<file path="src/rtl/wb_gpio_pkg.sv">
// Shared definitions for the Wishbone GPIO controller.
// Holds the register word offsets (wb_adr_i[4:2]), the maximum pin count,
// the register-field reset defaults and the byte-enable expansion helper.
package wb_gpio_pkg;

    localparam int GPIO_MAX_WIDTH = 32;

    // Register select values (word offset = byte address >> 2)
    localparam logic [2:0] REG_DATA_IN  = 3'd0;
    localparam logic [2:0] REG_DATA_OUT = 3'd1;
    localparam logic [2:0] REG_DIR      = 3'd2;
    localparam logic [2:0] REG_SET      = 3'd3;
    localparam logic [2:0] REG_CLR      = 3'd4;
    localparam logic [2:0] REG_IRQ_EN   = 3'd5;
    localparam logic [2:0] REG_IRQ_POL  = 3'd6;
    localparam logic [2:0] REG_IRQ_STAT = 3'd7;

    // Register-field reset defaults
    localparam logic [31:0] OUT_RESET_DEFAULT = 32'h0000_0000;
    localparam logic [31:0] DIR_RESET_DEFAULT = 32'h0000_0000;

    // Expand the four byte enables into a 32-bit write mask
    function automatic logic [31:0] byte_mask(input logic [3:0] sel);
        return {{8{sel[3]}}, {8{sel[2]}}, {8{sel[1]}}, {8{sel[0]}}};
    endfunction

endpackage

</file>
<file path="src/rtl/gpio_in_filter.sv">
// Input conditioning for the GPIO pads.
// Each pin passes a 2-flop synchroniser, then either goes straight through
// (DEBOUNCE_DIV = 0) or through a shared-tick debounce filter. The filtered
// value is compared with its previous-cycle copy to produce edge pulses.
// Ports:
//   clk, rst_n  clock and asynchronous active-low reset
//   pins        asynchronous pad inputs
//   filtered    conditioned input level
//   rise, fall  one-cycle edge pulses of 'filtered'
module gpio_in_filter
    import wb_gpio_pkg::*;
#(
    parameter int WIDTH        = 8,
    parameter int DEBOUNCE_DIV = 0
) (
    input  logic             clk,
    input  logic             rst_n,
    input  logic [WIDTH-1:0] pins,
    output logic [WIDTH-1:0] filtered,
    output logic [WIDTH-1:0] rise,
    output logic [WIDTH-1:0] fall
);

    logic [WIDTH-1:0] sync1_r;
    logic [WIDTH-1:0] sync2_r;
    logic [WIDTH-1:0] filt_s;
    logic [WIDTH-1:0] prev_r;

    // Two-flop synchroniser for the asynchronous pad inputs
    always_ff @(posedge clk or negedge rst_n) begin
        if (!rst_n) begin
            sync1_r <= {WIDTH{1'b0}};
            sync2_r <= {WIDTH{1'b0}};
        end else begin
            sync1_r <= pins;
            sync2_r <= sync1_r;
        end
    end

    generate
        if (DEBOUNCE_DIV == 0) begin : g_bypass
            assign filt_s = sync2_r;
        end else begin : g_debounce
            localparam int CNT_W = (DEBOUNCE_DIV > 1) ? $clog2(DEBOUNCE_DIV) : 1;
            localparam logic [CNT_W-1:0] CNT_MAX = CNT_W'(DEBOUNCE_DIV - 1);

            logic [CNT_W-1:0] cnt_r;
            logic             tick_s;
            logic [WIDTH-1:0] sample_r;
            logic [WIDTH-1:0] deb_r;
            logic [WIDTH-1:0] agree_s;

            assign tick_s  = (cnt_r == CNT_MAX);
            // A bit may only move when this tick's sample matches the last one
            assign agree_s = ~(sync2_r ^ sample_r);

            // Shared prescaler: counts 0..DEBOUNCE_DIV-1 and ticks on wrap
            always_ff @(posedge clk or negedge rst_n) begin
                if (!rst_n) begin
                    cnt_r <= {CNT_W{1'b0}};
                end else if (tick_s) begin
                    cnt_r <= {CNT_W{1'b0}};
                end else begin
                    cnt_r <= cnt_r + CNT_W'(1);
                end
            end

            // Tick sampling and two-sample agreement filter
            always_ff @(posedge clk or negedge rst_n) begin
                if (!rst_n) begin
                    sample_r <= {WIDTH{1'b0}};
                    deb_r    <= {WIDTH{1'b0}};
                end else if (tick_s) begin
                    sample_r <= sync2_r;
                    deb_r    <= (deb_r & ~agree_s) | (sync2_r & agree_s);
                end else begin
                    sample_r <= sample_r;
                    deb_r    <= deb_r;
                end
            end

            assign filt_s = deb_r;
        end
    endgenerate

    // Previous filtered level for edge detection
    always_ff @(posedge clk or negedge rst_n) begin
        if (!rst_n) begin
            prev_r <= {WIDTH{1'b0}};
        end else begin
            prev_r <= filt_s;
        end
    end

    assign filtered = filt_s;
    assign rise     = filt_s & ~prev_r;
    assign fall     = ~filt_s & prev_r;

endmodule

</file>
<file path="src/rtl/wb_gpio_irq.sv">
// Wishbone GPIO controller with per-pin direction, atomic set/clear,
// conditioned inputs and per-pin edge interrupts with a combined level IRQ.
// Ports:
//   wb_clk_i, wb_rst_n_i        clock, asynchronous active-low reset
//   wb_adr_i/dat_i/sel_i/we_i   Wishbone request (byte address, bits [4:2] used)
//   wb_cyc_i, wb_stb_i          Wishbone cycle / strobe
//   wb_dat_o, wb_ack_o          read data (0 when not acking), one-cycle ack
//   gpio_i, gpio_o, gpio_dir_o  pad inputs, output values, output enables
//   irq_o                       level interrupt, |(IRQ_STAT & IRQ_EN)
module wb_gpio_irq
    import wb_gpio_pkg::*;
#(
    parameter int          GPIO_WIDTH   = 8,
    parameter int          DEBOUNCE_DIV = 0,
    parameter logic [31:0] OUT_RESET    = OUT_RESET_DEFAULT,
    parameter logic [31:0] DIR_RESET    = DIR_RESET_DEFAULT
) (
    input  logic                  wb_clk_i,
    input  logic                  wb_rst_n_i,
    input  logic [4:0]            wb_adr_i,
    input  logic [31:0]           wb_dat_i,
    input  logic [3:0]            wb_sel_i,
    input  logic                  wb_we_i,
    input  logic                  wb_cyc_i,
    input  logic                  wb_stb_i,
    output logic [31:0]           wb_dat_o,
    output logic                  wb_ack_o,
    input  logic [GPIO_WIDTH-1:0] gpio_i,
    output logic [GPIO_WIDTH-1:0] gpio_o,
    output logic [GPIO_WIDTH-1:0] gpio_dir_o,
    output logic                  irq_o
);

    localparam logic [GPIO_WIDTH-1:0] OUT_RST = OUT_RESET[GPIO_WIDTH-1:0];
    localparam logic [GPIO_WIDTH-1:0] DIR_RST = DIR_RESET[GPIO_WIDTH-1:0];

    logic                      ack_r;
    logic [31:0]               dat_r;
    logic                      irq_r;
    logic [GPIO_WIDTH-1:0]     out_r, dir_r, en_r, pol_r, stat_r;
    logic [GPIO_WIDTH-1:0]     out_nxt_s, dir_nxt_s, en_nxt_s, pol_nxt_s, stat_nxt_s;
    logic [GPIO_WIDTH-1:0]     clr_s, event_s, wmask_s, wdat_s;
    logic [GPIO_WIDTH-1:0]     filt_s, rise_s, fall_s;
    logic [GPIO_MAX_WIDTH-1:0] mask_s, rdata_s;
    logic [2:0]                reg_sel_s;
    logic                      req_s, wr_s, rd_s;
    logic                      unused_s;

    gpio_in_filter #(
        .WIDTH        (GPIO_WIDTH),
        .DEBOUNCE_DIV (DEBOUNCE_DIV)
    ) u_in_filter (
        .clk      (wb_clk_i),
        .rst_n    (wb_rst_n_i),
        .pins     (gpio_i),
        .filtered (filt_s),
        .rise     (rise_s),
        .fall     (fall_s)
    );

    // A new request is accepted only while no ack is outstanding, so a held
    // strobe is acknowledged every other cycle.
    assign req_s     = wb_cyc_i & wb_stb_i & ~ack_r;
    assign wr_s      = req_s & wb_we_i;
    assign rd_s      = req_s & ~wb_we_i;
    assign reg_sel_s = wb_adr_i[4:2];
    assign mask_s    = byte_mask(wb_sel_i);
    assign wmask_s   = mask_s[GPIO_WIDTH-1:0];
    assign wdat_s    = wb_dat_i[GPIO_WIDTH-1:0] & wmask_s;
    assign event_s   = (rise_s & pol_r) | (fall_s & ~pol_r);

    // Byte address bits and write data above the pin count carry no state
    assign unused_s  = ^{wb_adr_i[1:0], wb_dat_i, mask_s};

    // Register next-state: byte-masked writes, SET/CLR and IRQ_STAT W1C
    always_comb begin
        out_nxt_s = out_r;
        dir_nxt_s = dir_r;
        en_nxt_s  = en_r;
        pol_nxt_s = pol_r;
        clr_s     = {GPIO_WIDTH{1'b0}};
        if (wr_s) begin
            case (reg_sel_s)
                REG_DATA_OUT: out_nxt_s = (out_r & ~wmask_s) | wdat_s;
                REG_DIR:      dir_nxt_s = (dir_r & ~wmask_s) | wdat_s;
                REG_SET:      out_nxt_s = out_r | wdat_s;
                REG_CLR:      out_nxt_s = out_r & ~wdat_s;
                REG_IRQ_EN:   en_nxt_s  = (en_r & ~wmask_s) | wdat_s;
                REG_IRQ_POL:  pol_nxt_s = (pol_r & ~wmask_s) | wdat_s;
                REG_IRQ_STAT: clr_s     = wdat_s;
                default:      clr_s     = {GPIO_WIDTH{1'b0}};
            endcase
        end else begin
            clr_s = {GPIO_WIDTH{1'b0}};
        end
        // A new edge wins over a simultaneous clear of the same bit
        stat_nxt_s = (stat_r & ~clr_s) | event_s;
    end

    // Read multiplexer; write-only and unimplemented bits read as zero
    always_comb begin
        rdata_s = 32'h0000_0000;
        case (reg_sel_s)
            REG_DATA_IN:  rdata_s = 32'(filt_s);
            REG_DATA_OUT: rdata_s = 32'(out_r);
            REG_DIR:      rdata_s = 32'(dir_r);
            REG_IRQ_EN:   rdata_s = 32'(en_r);
            REG_IRQ_POL:  rdata_s = 32'(pol_r);
            REG_IRQ_STAT: rdata_s = 32'(stat_r);
            default:      rdata_s = 32'h0000_0000;
        endcase
    end

    // Bus response, control registers and the registered interrupt
    always_ff @(posedge wb_clk_i or negedge wb_rst_n_i) begin
        if (!wb_rst_n_i) begin
            ack_r  <= 1'b0;
            dat_r  <= 32'h0000_0000;
            out_r  <= OUT_RST;
            dir_r  <= DIR_RST;
            en_r   <= {GPIO_WIDTH{1'b0}};
            pol_r  <= {GPIO_WIDTH{1'b0}};
            stat_r <= {GPIO_WIDTH{1'b0}};
            irq_r  <= 1'b0;
        end else begin
            ack_r  <= req_s;
            dat_r  <= rd_s ? rdata_s : 32'h0000_0000;
            out_r  <= out_nxt_s;
            dir_r  <= dir_nxt_s;
            en_r   <= en_nxt_s;
            pol_r  <= pol_nxt_s;
            stat_r <= stat_nxt_s;
            irq_r  <= |(stat_r & en_r);
        end
    end

    assign wb_ack_o   = ack_r;
    assign wb_dat_o   = dat_r;
    assign gpio_o     = out_r;
    assign gpio_dir_o = dir_r;
    assign irq_o      = irq_r;

endmodule

</file>
<file path="config.mk">
export PLATFORM = asap7
export DESIGN_NAME = wb_gpio_irq
export DESIGN_NICKNAME = d
export VERILOG_FILES = /design/src/rtl/wb_gpio_pkg.sv /design/src/rtl/gpio_in_filter.sv /design/src/rtl/wb_gpio_irq.sv
export SDC_FILE = /design/constraint.sdc
export NUM_CORES = 1
export LEC_CHECK = 0
export ABC_AREA = 1
export BUFFER_PORTS_ARGS = -buffer_cell BUFx4_ASAP7_75t_R
export CORE_UTILIZATION = 50
export CORNER = BC
export DETAILED_ROUTE_END_ITERATION = 12
export GPL_TIMING_DRIVEN = 0
export HOLD_SLACK_MARGIN = 15.0
export PLACE_DENSITY = 0.83
export SYNTH_ARGS = -nofsm -noshare
export SYNTH_HDL_FRONTEND = slang
export SYNTH_HIERARCHICAL = 1
export SYNTH_MINIMUM_KEEP_SIZE = 0
export SYNTH_SLANG_ARGS = --single-unit
</file>
<file path="constraint.sdc">
# times in ps, capacitances in fF
create_clock -name wb_clk_i -period 200 [get_ports wb_clk_i]
set_input_delay 20 -clock wb_clk_i [delete_from_list [all_inputs] [get_ports wb_clk_i]]
set_output_delay 20 -clock wb_clk_i [all_outputs]
set_load 3 [all_outputs]
</file>
<file path="asap7_excerpts/config.mk">
# Some lines of asap7/config.mk
# The design's config.mk overrides what is set with ?=.
export DONT_USE_CELLS          = *x1p*_ASAP7* *xp*_ASAP7*
export DONT_USE_CELLS          += SDF* ICG*
export IO_PLACER_H             ?= M4
export IO_PLACER_V             ?= M5
export MIN_ROUTING_LAYER       ?= M2
export MIN_CLK_ROUTING_LAYER   ?= M4
export MAX_ROUTING_LAYER       ?= M7
</file>
<file path="asap7_excerpts/tech.lef">
# Some lines of asap7/lef/asap7_tech_1x_201209.lef
LAYER M1
  TYPE ROUTING ;
  DIRECTION VERTICAL ;
  PITCH 0.036 ;
  WIDTH 0.018 ;
END M1
LAYER M2
  TYPE ROUTING ;
  DIRECTION HORIZONTAL ;
  WIDTH 0.018 ;
  PITCH 0.045 0.036 ;
END M2
LAYER M3
  TYPE ROUTING ;
  DIRECTION VERTICAL ;
  PITCH 0.036 ;
  WIDTH 0.018 ;
END M3
LAYER M4
  TYPE ROUTING ;
  DIRECTION HORIZONTAL ;
  PITCH 0.048 ;
  WIDTH 0.024 ;
END M4
LAYER M5
  TYPE ROUTING ;
  DIRECTION VERTICAL ;
  PITCH 0.048 ;
  WIDTH 0.024 ;
END M5
LAYER M6
  TYPE ROUTING ;
  DIRECTION HORIZONTAL ;
  PITCH 0.064 ;
  WIDTH 0.032 ;
END M6
LAYER M7
  TYPE ROUTING ;
  DIRECTION VERTICAL ;
  PITCH 0.064 ;
  WIDTH 0.032 ;
  TYPE ROUTING ;
  DIRECTION VERTICAL ;
END M7
# Some lines of asap7/lef/asap7sc7p5t_28_R_1x_220121a.lef
SITE asap7sc7p5t
  CLASS CORE ;
  SIZE 0.054 BY 0.270 ;
END asap7sc7p5t
</file>
<file path="asap7_excerpts/setRC.tcl">
# Some lines of asap7/setRC.tcl
# Resistance in kohm and capacitance in fF, per um of wire. Final timing uses extracted values instead.
set_layer_rc -layer M2 -resistance 4.62311E-02 -capacitance 1.84542E-01
set_layer_rc -layer M3 -resistance 3.63251E-02 -capacitance 1.53955E-01
set_layer_rc -layer M4 -resistance 2.03083E-02 -capacitance 1.89434E-01
set_layer_rc -layer M5 -resistance 1.93005E-02 -capacitance 1.71593E-01
set_layer_rc -layer M6 -resistance 1.18619E-02 -capacitance 1.76146E-01
set_layer_rc -layer M7 -resistance 1.25311E-02 -capacitance 1.47030E-01
set_wire_rc -signal -resistance 3.23151E-02 -capacitance 1.73323E-01
set_wire_rc -clock -resistance 5.13971E-02 -capacitance 1.44549E-01
</file>
<file path="asap7_excerpts/cells.lib">
/* An excerpt, not the whole library; the values are those that the flow read. Cells: for some kinds
   of gate, the type with the most instances after synthesis. Some cells of the worst setup path
   after layout are included. Some of that path's arcs have their delay table, in full. The other
   tables are samples, cut to their first index points. Units and nominal conditions, the same in
   each file, are given once. Everything else is left out. */
/* asap7/lib/NLDM/asap7sc7p5t_INVBUF_RVT_FF_nldm_220122.lib.gz */
library (asap7sc7p5t_INVBUF_RVT_FF_nldm_211120) {
  delay_model : table_lookup;
  capacitive_load_unit (1,ff);
  leakage_power_unit : "1pW";
  time_unit : "1ps";
  voltage_unit : "1V";
  nom_temperature : 0;
  nom_voltage : 0.77;
  operating_conditions (PVT_0P77V_0C) {
    process : 1;
    temperature : 0;
    voltage : 0.77;
  }
  cell (INVx1_ASAP7_75t_R) {
    area : 0.04374;
    leakage_power () {
      value : 32.6162;
    }
    pin (Y) {
      direction : output;
      function : "!A";
    }
    pin (A) {
      direction : input;
      capacitance : 0.683716;
      rise_capacitance : 0.683678;
      fall_capacitance : 0.683716;
    }
  }
}
/* asap7/lib/NLDM/asap7sc7p5t_OA_RVT_FF_nldm_211120.lib.gz */
library (asap7sc7p5t_OA_RVT_FF_nldm_211120) {
  lu_table_template (delay_template_7x7_x1) {
    variable_1 : input_net_transition;
    variable_2 : total_output_net_capacitance;
  }
  cell (OAI21x1_ASAP7_75t_R) {
    area : 0.11664;
    leakage_power () {
      value : 91.5746;
    }
    pin (Y) {
      direction : output;
      function : "(!A1 * !A2) + (!B)";
      timing () {
        related_pin : "A2";
        timing_sense : negative_unate;
        timing_type : combinational;
        cell_fall (delay_template_7x7_x1) {
          index_1 ("5, 10, 20, 40, 80, 160, 320");
          index_2 ("0.72, 1.44, 2.88, 5.76, 11.52, 23.04, 46.08");
          values ( \
            "6.1407, 7.62529, 10.5357, 16.291, 27.7669, 50.6991, 96.5487", \
            "7.03989, 8.62288, 11.5487, 17.3292, 28.7951, 51.7664, 97.5718", \
            "8.36556, 10.1542, 13.3661, 19.3591, 30.8321, 53.7934, 99.5353", \
            "10.1684, 12.3779, 16.1787, 22.8269, 34.9538, 57.8568, 103.512", \
            "12.2802, 15.118, 19.957, 28.0669, 41.8763, 65.9036, 111.606", \
            "14.4928, 18.3007, 24.6923, 35.2034, 52.0272, 79.6169, 127.832", \
            "16.2646, 21.3055, 29.7408, 43.5864, 65.4117, 99.0525, 155.253" \
          );
        }
      }
    }
    pin (A1) {
      direction : input;
      capacitance : 1.23921;
      rise_capacitance : 1.23921;
      fall_capacitance : 1.22492;
    }
    pin (A2) {
      direction : input;
      capacitance : 1.07892;
      rise_capacitance : 1.07761;
      fall_capacitance : 1.07892;
    }
    pin (B) {
      direction : input;
      capacitance : 1.37889;
      rise_capacitance : 1.37827;
      fall_capacitance : 1.37889;
    }
  }
}
/* asap7/lib/NLDM/asap7sc7p5t_SIMPLE_RVT_FF_nldm_211120.lib.gz */
library (asap7sc7p5t_SIMPLE_RVT_FF_nldm_250407) {
  lu_table_template (delay_template_7x7) {
    variable_1 : input_net_transition;
    variable_2 : total_output_net_capacitance;
  }
  power_lut_template (power_template_7x7) {
    variable_1 : input_transition_time;
    variable_2 : total_output_net_capacitance;
  }
  cell (NAND2x1_ASAP7_75t_R) {
    area : 0.08748;
    cell_leakage_power : 73.0228;
    leakage_power () {
      value : 73.0228;
    }
    pin (Y) {
      direction : output;
      function : "(!A) + (!B)";
      internal_power () {
        related_pin : "B";
        rise_power (power_template_7x7) {
          index_1 ("5, 10");
          index_2 ("0.72, 1.44, 2.88");
          values ( \
            "0.258992, 0.283162, 0.305277", \
            "0.236216, 0.257186, 0.281577" \
          );
        }
      }
    }
    pin (A) {
      direction : input;
      capacitance : 1.07898;
      rise_capacitance : 1.07898;
      fall_capacitance : 1.04531;
    }
    pin (B) {
      direction : input;
      capacitance : 1.08055;
      rise_capacitance : 1.07894;
      fall_capacitance : 1.08055;
    }
  }
  cell (NAND2x2_ASAP7_75t_R) {
    area : 0.1458;
    pin (Y) {
      direction : output;
      function : "(!A) + (!B)";
      timing () {
        related_pin : "B";
        timing_sense : negative_unate;
        timing_type : combinational;
        cell_rise (delay_template_7x7) {
          index_1 ("5, 10, 20, 40, 80, 160, 320");
          index_2 ("1.44, 2.88, 5.76, 11.52, 23.04, 46.08, 92.16");
          values ( \
            "6.34255, 8.44249, 12.4331, 20.1678, 35.4578, 65.9191, 126.773", \
            "7.92297, 10.0419, 14.0515, 21.8378, 37.182, 67.673, 128.519", \
            "10.1703, 12.9648, 17.418, 25.23, 40.6147, 71.1516, 132.055", \
            "13.4707, 17.103, 22.9483, 32.1045, 47.5638, 78.1597, 139.102", \
            "18.4065, 23.1983, 30.8732, 42.9056, 61.3501, 92.3147, 153.208", \
            "26.0384, 32.2279, 42.4121, 58.3301, 82.613, 119.963, 181.664", \
            "38.362, 46.5426, 59.8287, 80.7345, 113.105, 162.384, 237.035" \
          );
        }
      }
    }
    pin (A) {
      direction : input;
      capacitance : 2.09909;
      rise_capacitance : 2.09909;
      fall_capacitance : 2.03619;
    }
    pin (B) {
      direction : input;
      capacitance : 2.22176;
      rise_capacitance : 2.21795;
      fall_capacitance : 2.22176;
    }
  }
}
/* asap7/lib/NLDM/asap7sc7p5t_SEQ_RVT_FF_nldm_220123.lib */
library (asap7sc7p5t_SEQ_RVT_FF_nldm_220123) {
  lu_table_template (delay_template_7x7) {
    variable_1 : input_net_transition;
    variable_2 : total_output_net_capacitance;
  }
  power_lut_template (passive_power_template_7x1) {
    variable_1 : input_transition_time;
  }
  cell (DFFASRHQNx1_ASAP7_75t_R) {
    area : 0.37908;
    leakage_power () {
      value : 190.671;
    }
    pin (QN) {
      direction : output;
      function : "IQN";
      timing () {
        related_pin : "CLK";
        timing_sense : non_unate;
        timing_type : rising_edge;
        cell_fall (delay_template_7x7) {
          index_1 ("5, 10, 20, 40, 80, 160, 320");
          index_2 ("0.72, 1.44, 2.88, 5.76, 11.52, 23.04, 46.08");
          values ( \
            "36.5224, 40.4407, 46.7566, 56.3899, 71.9257, 99.6584, 153.253", \
            "38.0546, 41.9779, 48.2945, 57.9249, 73.4601, 101.169, 154.744", \
            "40.8568, 44.7739, 51.0991, 60.73, 76.2625, 103.966, 157.508", \
            "45.0069, 48.9207, 55.2367, 64.8754, 80.4174, 108.155, 161.747", \
            "50.5199, 54.4289, 60.7485, 70.3828, 85.9414, 113.695, 167.257", \
            "57.7569, 61.6462, 67.9493, 77.5765, 93.1119, 120.851, 174.49", \
            "66.8251, 70.6945, 76.9778, 86.5942, 102.135, 129.85, 183.41" \
          );
        }
      }
    }
    pin (CLK) {
      direction : input;
      capacitance : 0.503152;
      rise_capacitance : 0.503152;
      fall_capacitance : 0.502958;
      internal_power () {
        when : "(!D * !RESETN * !SETN * !QN)";
        rise_power (passive_power_template_7x1) {
          index_1 ("5, 10");
          values ( \
            "0.3345, 0.32966" \
          );
        }
      }
    }
    pin (D) {
      direction : input;
      capacitance : 0.623429;
      rise_capacitance : 0.623429;
      fall_capacitance : 0.620511;
    }
    pin (RESETN) {
      direction : input;
      capacitance : 0.802909;
      rise_capacitance : 0.802909;
      fall_capacitance : 0.800303;
    }
    pin (SETN) {
      direction : input;
      capacitance : 1.16446;
      rise_capacitance : 1.16211;
      fall_capacitance : 1.16446;
    }
    ff (IQN,IQNN) {
      clear : "!SETN";
      clocked_on : "CLK";
      next_state : "!D";
      preset : "!RESETN";
    }
  }
}
</file>
== After elaboration in Yosys (flattened, before gate mapping) ==
Cells that the tools add are included.
Widths: inputs -> output; s select.

* Logic and storage cells: 61
* Bits of input ports: 54
* Output and inout port bits: 50
* Flip-flop bits (word level): 98

* Bitwise logic cells: 31
* Muxes and demuxes: 5
* Equality and inequality tests: 7
* Reductions and logical operators: 7

{| class="wikitable"
|+ Operators with widths
! kind !! number
|-
| $and 8x8->8 || 12
|-
| $or 8x8->8 || 7
|-
| $not 8->8 || 6
|-
| $pmux 8 s6 || 1
|-
| $mux 32 || 1
|-
| $pmux 8 s3 || 1
|-
| $mux 8 || 2
|-
| $eq 3x3->1 const B || 4
|-
| $reduce_and 2->1 || 4
|-
| $reduce_or 8->1 || 1
|-
| $eq 3x2->1 const B || 2
|-
| $and 1x1->1 || 4
|-
| $eq 3x1->1 const B || 1
|-
| $logic_not 3->1 || 1
|-
| $reduce_bool 3->1 || 1
|-
| $not 1->1 || 2
|}

== Logic depth before layout (Yosys ltp) ==
* Depth after elaboration: 7
* Mapped depth: 8
* Depth with buffers taken out: 7

== Modules after synthesis ==
Netlist, hierarchy kept.

{| class="wikitable"
|+ By module, submodules not included
! module !! area an instance (sq um) !! cells an instance !! times used !! sequential area each (sq um)
|-
| wb_gpio_irq || 54.004 || 403 || 1 || 18.954
|-
| gpio_in_filter || 12.524 || 65 || 1 || 9.098
|}

== Worst setup path before layout ==
Ideal clock, no wire load.

* Path type: register -> register
* From: register ack_r (netlist: wb_ack_o)
* To: register dir_r[0] (netlist: gpio_dir_o[0])
* Arrival time: 145.2 ps
* Path buffers: 1
* Stages on the path, launching flop included: 7
* Path slack: 39.7 ps
* Data required time: 184.9 ps
* Setup time: 15.1 ps
* Clock period less this slack: 160.3 ps
* Cells stage by stage: DFFASRHQNx1 > NAND3x1 > NOR2x2 > NAND2x2 > BUFx6f > OAI21x1 > NAND2x1

* Longest elaborated chain between the ends: 4

{| class="wikitable"
|+ RTL lines
! item !! line !! RTL
|-
| from (decl) || wb_gpio_irq.sv:37 || <nowiki>logic ack_r;</nowiki>
|-
| from (signal assigned) || wb_gpio_irq.sv:126 || <nowiki>ack_r <= req_s;</nowiki>
|-
| $not 1->1 || wb_gpio_irq.sv:63 || <nowiki>assign req_s = wb_cyc_i & wb_stb_i & ~ack_r;</nowiki>
|-
| $and 1x1->1 || wb_gpio_irq.sv:63 ||
|-
| $and 1x1->1 || wb_gpio_irq.sv:64 || <nowiki>assign wr_s = req_s & wb_we_i;</nowiki>
|-
| $reduce_and 2->1 (no line) || -- ||
|-
| to (signal assigned) || wb_gpio_irq.sv:129 || <nowiki>dir_r <= dir_nxt_s;</nowiki>
|-
| to (decl) || wb_gpio_irq.sv:40 || <nowiki>logic [GPIO_WIDTH-1:0] out_r, dir_r, en_r, pol_r, stat_r;</nowiki>
|}

Every way passes these cells.
A chain may end at the register's enable or synchronous reset.

== Final worst setup path ==
* From: register ack_r (netlist: wb_ack_o)
* To: register dir_r[5] (netlist: gpio_dir_o[5])

The elaborated chain is that of the path after synthesis.

== Use of the excerpt's cells after synthesis ==
{| class="wikitable"
|+ Instances and area
! library cell !! number !! area (sq um)
|-
| DFFASRHQNx1 || 74 || 28.052
|-
| NAND2x1 || 72 || 6.299
|-
| INVx1 || 62 || 2.712
|-
| OAI21x1 || 40 || 4.666
|-
| NAND2x2 || 8 || 1.166
|-
| other types (23) || 212 || 23.634
|-
| all cells || 468 || 66.529
|}

== Worst setup path after layout, arc by arc ==
With extracted wires. A load is pins plus wire; the timer also models wire resistance, so a delay can differ from the table's value at that load.

* Path type: register -> register
* Launch clock arrival: 46.7 ps

{| class="wikitable"
|+ Arcs
! library cell !! arc !! edge in and out !! input wire delay (ps) !! slew at the input (ps) !! fanout !! load (fF) !! arc delay (ps)
|-
| DFFASRHQNx1 || CLK->QN || rise->fall || 0.0 || 17.2 || 2 || 2.24 || 47.4
|-
| NAND3x1 || C->Y || fall->rise || 0.2 || 24.0 || 2 || 3.95 || 26.1
|-
| NOR2x2 || B->Y || rise->fall || 0.4 || 35.2 || 3 || 6.86 || 20.3
|-
| NAND2x2 || B->Y || fall->rise || 0.8 || 26.4 || 6 || 9.59 || 23.3
|-
| BUFx6f || A->Y || rise->rise || 3.3 || 38.1 || 10 || 14.01 || 23.3
|-
| OAI21x1 || A2->Y || rise->fall || 2.0 || 20.3 || 1 || 1.19 || 9.5
|-
| NAND2x1 || A->Y || fall->rise || 0.1 || 15.4 || 1 || 0.84 || 11.3
|}

* Arrival time: 215.0 ps
* Data required time: 233.3 ps
* Path slack: 18.3 ps

==> impl_results.md <==
* Status: finished, final reports clean
* Worst Setup End Kind: register
* Max-Cap Viols at 0
* Setup TNS at 0 ps
* Post-CTS sizing at 0
* Overflow after GRT at 0
* Die X-Extent at approximately 14 um
* Most common cell after layout, fill and taps aside: BUFx2
* VDD IR max at between 4000 and 5000 uV
* Final Skew at approximately 3 ps
* Leakage Power at 43.0 nW
* Post-CTS Setup Bufs at 0
* Power density cells at about 16000 mW/mm^2
* Hold Buf Count CTS at between 50 and 60
* Hold crit path type: in -> async
* Sw power at approximately 470 uW
* Final HPWL DP at 1.00 mm
* Clk pwr share at 0.335
* Clk Latency, worst-skew pair at between 40 and 50 ps
* Number of global-route vias before repair at 4481
* CTS tree: built
* Final Wtd Congestion at roughly 0.57
* Ports at around 100
* Max Clk Rate at about 5.5 GHz
* 1st-pass router iterations at 3
* Worst reg2reg path endpoint: gpio_dir_o[5]
* RSZ-0062 raised after global routing: false
* # port buffers at 47
* Worst-margin pin slew at ~130 ps
* Mapped Cells at approximately 470
* Slew Limit Fails at 0
* Global-route wire length before repair at ~2.2 mm
* Yosys reg bits at 74
* DRT antenna net count at 0
* Hold_ws at ~16 ps
* DRC at 0
* Crit path max fanout at 10
* Fin crit period at 182 ps
* H-tree Lvls at 3
* Synth area leaders: DFFASRHQNx1 42%, NAND3x1 10%, NAND2x1 9.5%
* Yosys Warn Count at 33
* Share of cells above drive strength 1 at 0.329
* Mapped cell area at 66.5 um^2
* Tcrit/Tclk final at 0.908
* R2r startpoint: wb_ack_o
* Int Pwr at 858 uW
* Crit Path Category: reg -> reg
* R2R Setup Slk at 18 ps
* Gr usage total at 0.0980
* Comb pwr share at 0.295
* Netlist cell types at 28
* CTS Root Cell: BUFx4
* Setup violations, final at 0
* WP data required at 233 ps
* Final net count at about 730
* Vias at around 4600
* Synth top area share at 0.422
* Drt initial violations at a little over 80
* Syn Area/Cell at 0.142 um^2
* Fin. Hold Viols at 0
* Reg power frac at 0.370
* Sequential area share after synthesis at 0.422
* Die area at approximately 180 um^2
* Vias/cell at between 6 and 7
* Relative slew margins at 0.596
* R2R cell count at 6
* Area grow syn2layout at 26.1%
* Max clock buf depth at 2
* Initial Util at 0.510
* Cell type with the highest aggregate area in the netlist: DFFASRHQNx1
* CP arrival at ~210 ps
* Antenna diode count at 0
* CTS Sinks at 74
* Most frequent cells in the layout: 80 x BUFx2, 74 x DFFASRHQNx1, 74 x TIEHIx1, 72 x NAND2x1, 62 x INVx1
* Largest net degree at the start of global routing at 39
* Startpoint Class: register
* Final WL at 1.38 mm
* Die Height at between 10 and 15 um
* Clock buffer count from CTS at 9
* Site row count at 42
* Routed WL per cell at between 1.5 and 2 um
* Core area at 130 um^2
* Worst-path clk slew at 19 ps
* Sw frac at 0.355
[worst max path at each step]
| stage | slack (ps) | endpoint | cells past startpoint | from |
|---|---|---|---|---|
| floorplan | 40 | gpio_dir_o[0] | 6 | wb_ack_o |
| global placement | 27 | gpio_dir_o[2] | 6 | wb_ack_o |
| detailed placement | 22 | gpio_dir_o[5] | 6 | wb_ack_o |
| CTS | 19 | gpio_dir_o[5] | 6 | wb_ack_o |
| global route | 15 | gpio_dir_o[1] | 6 | wb_ack_o |
| finish | 18 | gpio_dir_o[5] | 6 | wb_ack_o |
[flip-flops by register name, summed over array words and instances, names as in the netlist]
| register | cells |
|---|---|
| en_r | 8 |
| pol_r | 8 |
| stat_r | 8 |
| u_in_filter/prev_r | 8 |
| u_in_filter/filtered | 8 |
| gpio_dir_o | 8 |
| gpio_o | 8 |
| irq_o | 1 |
| wb_dat_o | 8 |
| u_in_filter/sync1_r | 8 |
| wb_ack_o | 1 |
[power groups by stage]
stage	clock (mW)	combinational (mW)	sequential, mW
2_1_floorplan	0	0.270	0.501
3_3_place_gp	0	0.362	0.502
3_5_place_dp	0	0.366	0.503
4_1_cts	0.446	0.391	0.492
5_1_grt	0.463	0.409	0.493
6_report	0.446	0.392	0.491
[routing by layer]
metal / global-route usage / routed length [um] / vias up
M7: 0 / 0 / -
M6: 0 / 0 / 0
M5: 0.0330 / 47 / 0
M4: 0.0261 / 144 / 53
M3: 0.209 / 718 / 302
M2: 0.209 / 464 / 2515
M1: - / - / 1738
[Yosys cell counts (all sizes together)]
| library cell | instances |
|---|---|
| AND2 | 18 |
| DFFASRHQN | 74 |
| AND3 | 1 |
| TIEHI | 2 |
| AO21 | 2 |
| NOR3 | 1 |
| AOI21 | 25 |
| NAND3 | 42 |
| AOI22 | 8 |
| INV | 91 |
| TIELO | 1 |
| OR4 | 9 |
| OAI21 | 40 |
| NOR2 | 33 |
| NAND2 | 80 |
| AO22 | 2 |
| BUF | 39 |
[through the flow]
stage / utilization / instances / total power, mW / setup WS (ps) / instance area (um^2)
finish: 0.643 / 764 / 1.33 / 18.3 / 83.9
global route: 0.643 / 764 / 1.37 / 14.8 / 83.9
CTS: 0.643 / 764 / 1.33 / 19.2 / 83.9
detailed placement: 0.597 / 694 / 0.870 / 22.5 / 77.9
global placement: 0.597 / 694 / 0.864 / 26.7 / 77.9
floorplan: - / 563 / 0.771 / 39.7 / 70.7
[cell families after synthesis]
kind of cell           share of synthesized area
buffers and inverters                      0.127
AO/OA/AOI/OAI                              0.138
AND/OR/NAND/NOR                            0.311
flip-flops                                 0.422
other                                    0.00197
[layout make-up]
class / count / area [um^2]
tie cells: 98 / 4.29
repair buffers: 101 / 8.73
well taps: 84 / 2.45
flip-flops and latches: 74 / 28.1
clock buffers: 14 / 1.87
multi-input cells: 261 / 29.9
clock inverters: 2 / 0.175
inverters: 91 / 4.72
fillers: 669 / 46.5
plain buffers: 39 / 3.72
[critical path, cell delays in order, from the launching register on]
cell	delay, ps
DFFASRHQNx1	47
NAND3x1	26
NOR2x2	20
NAND2x2	23
BUFx6f	23
OAI21x1	10
NAND2x1	11
Power figures use the tool's default switching activity.
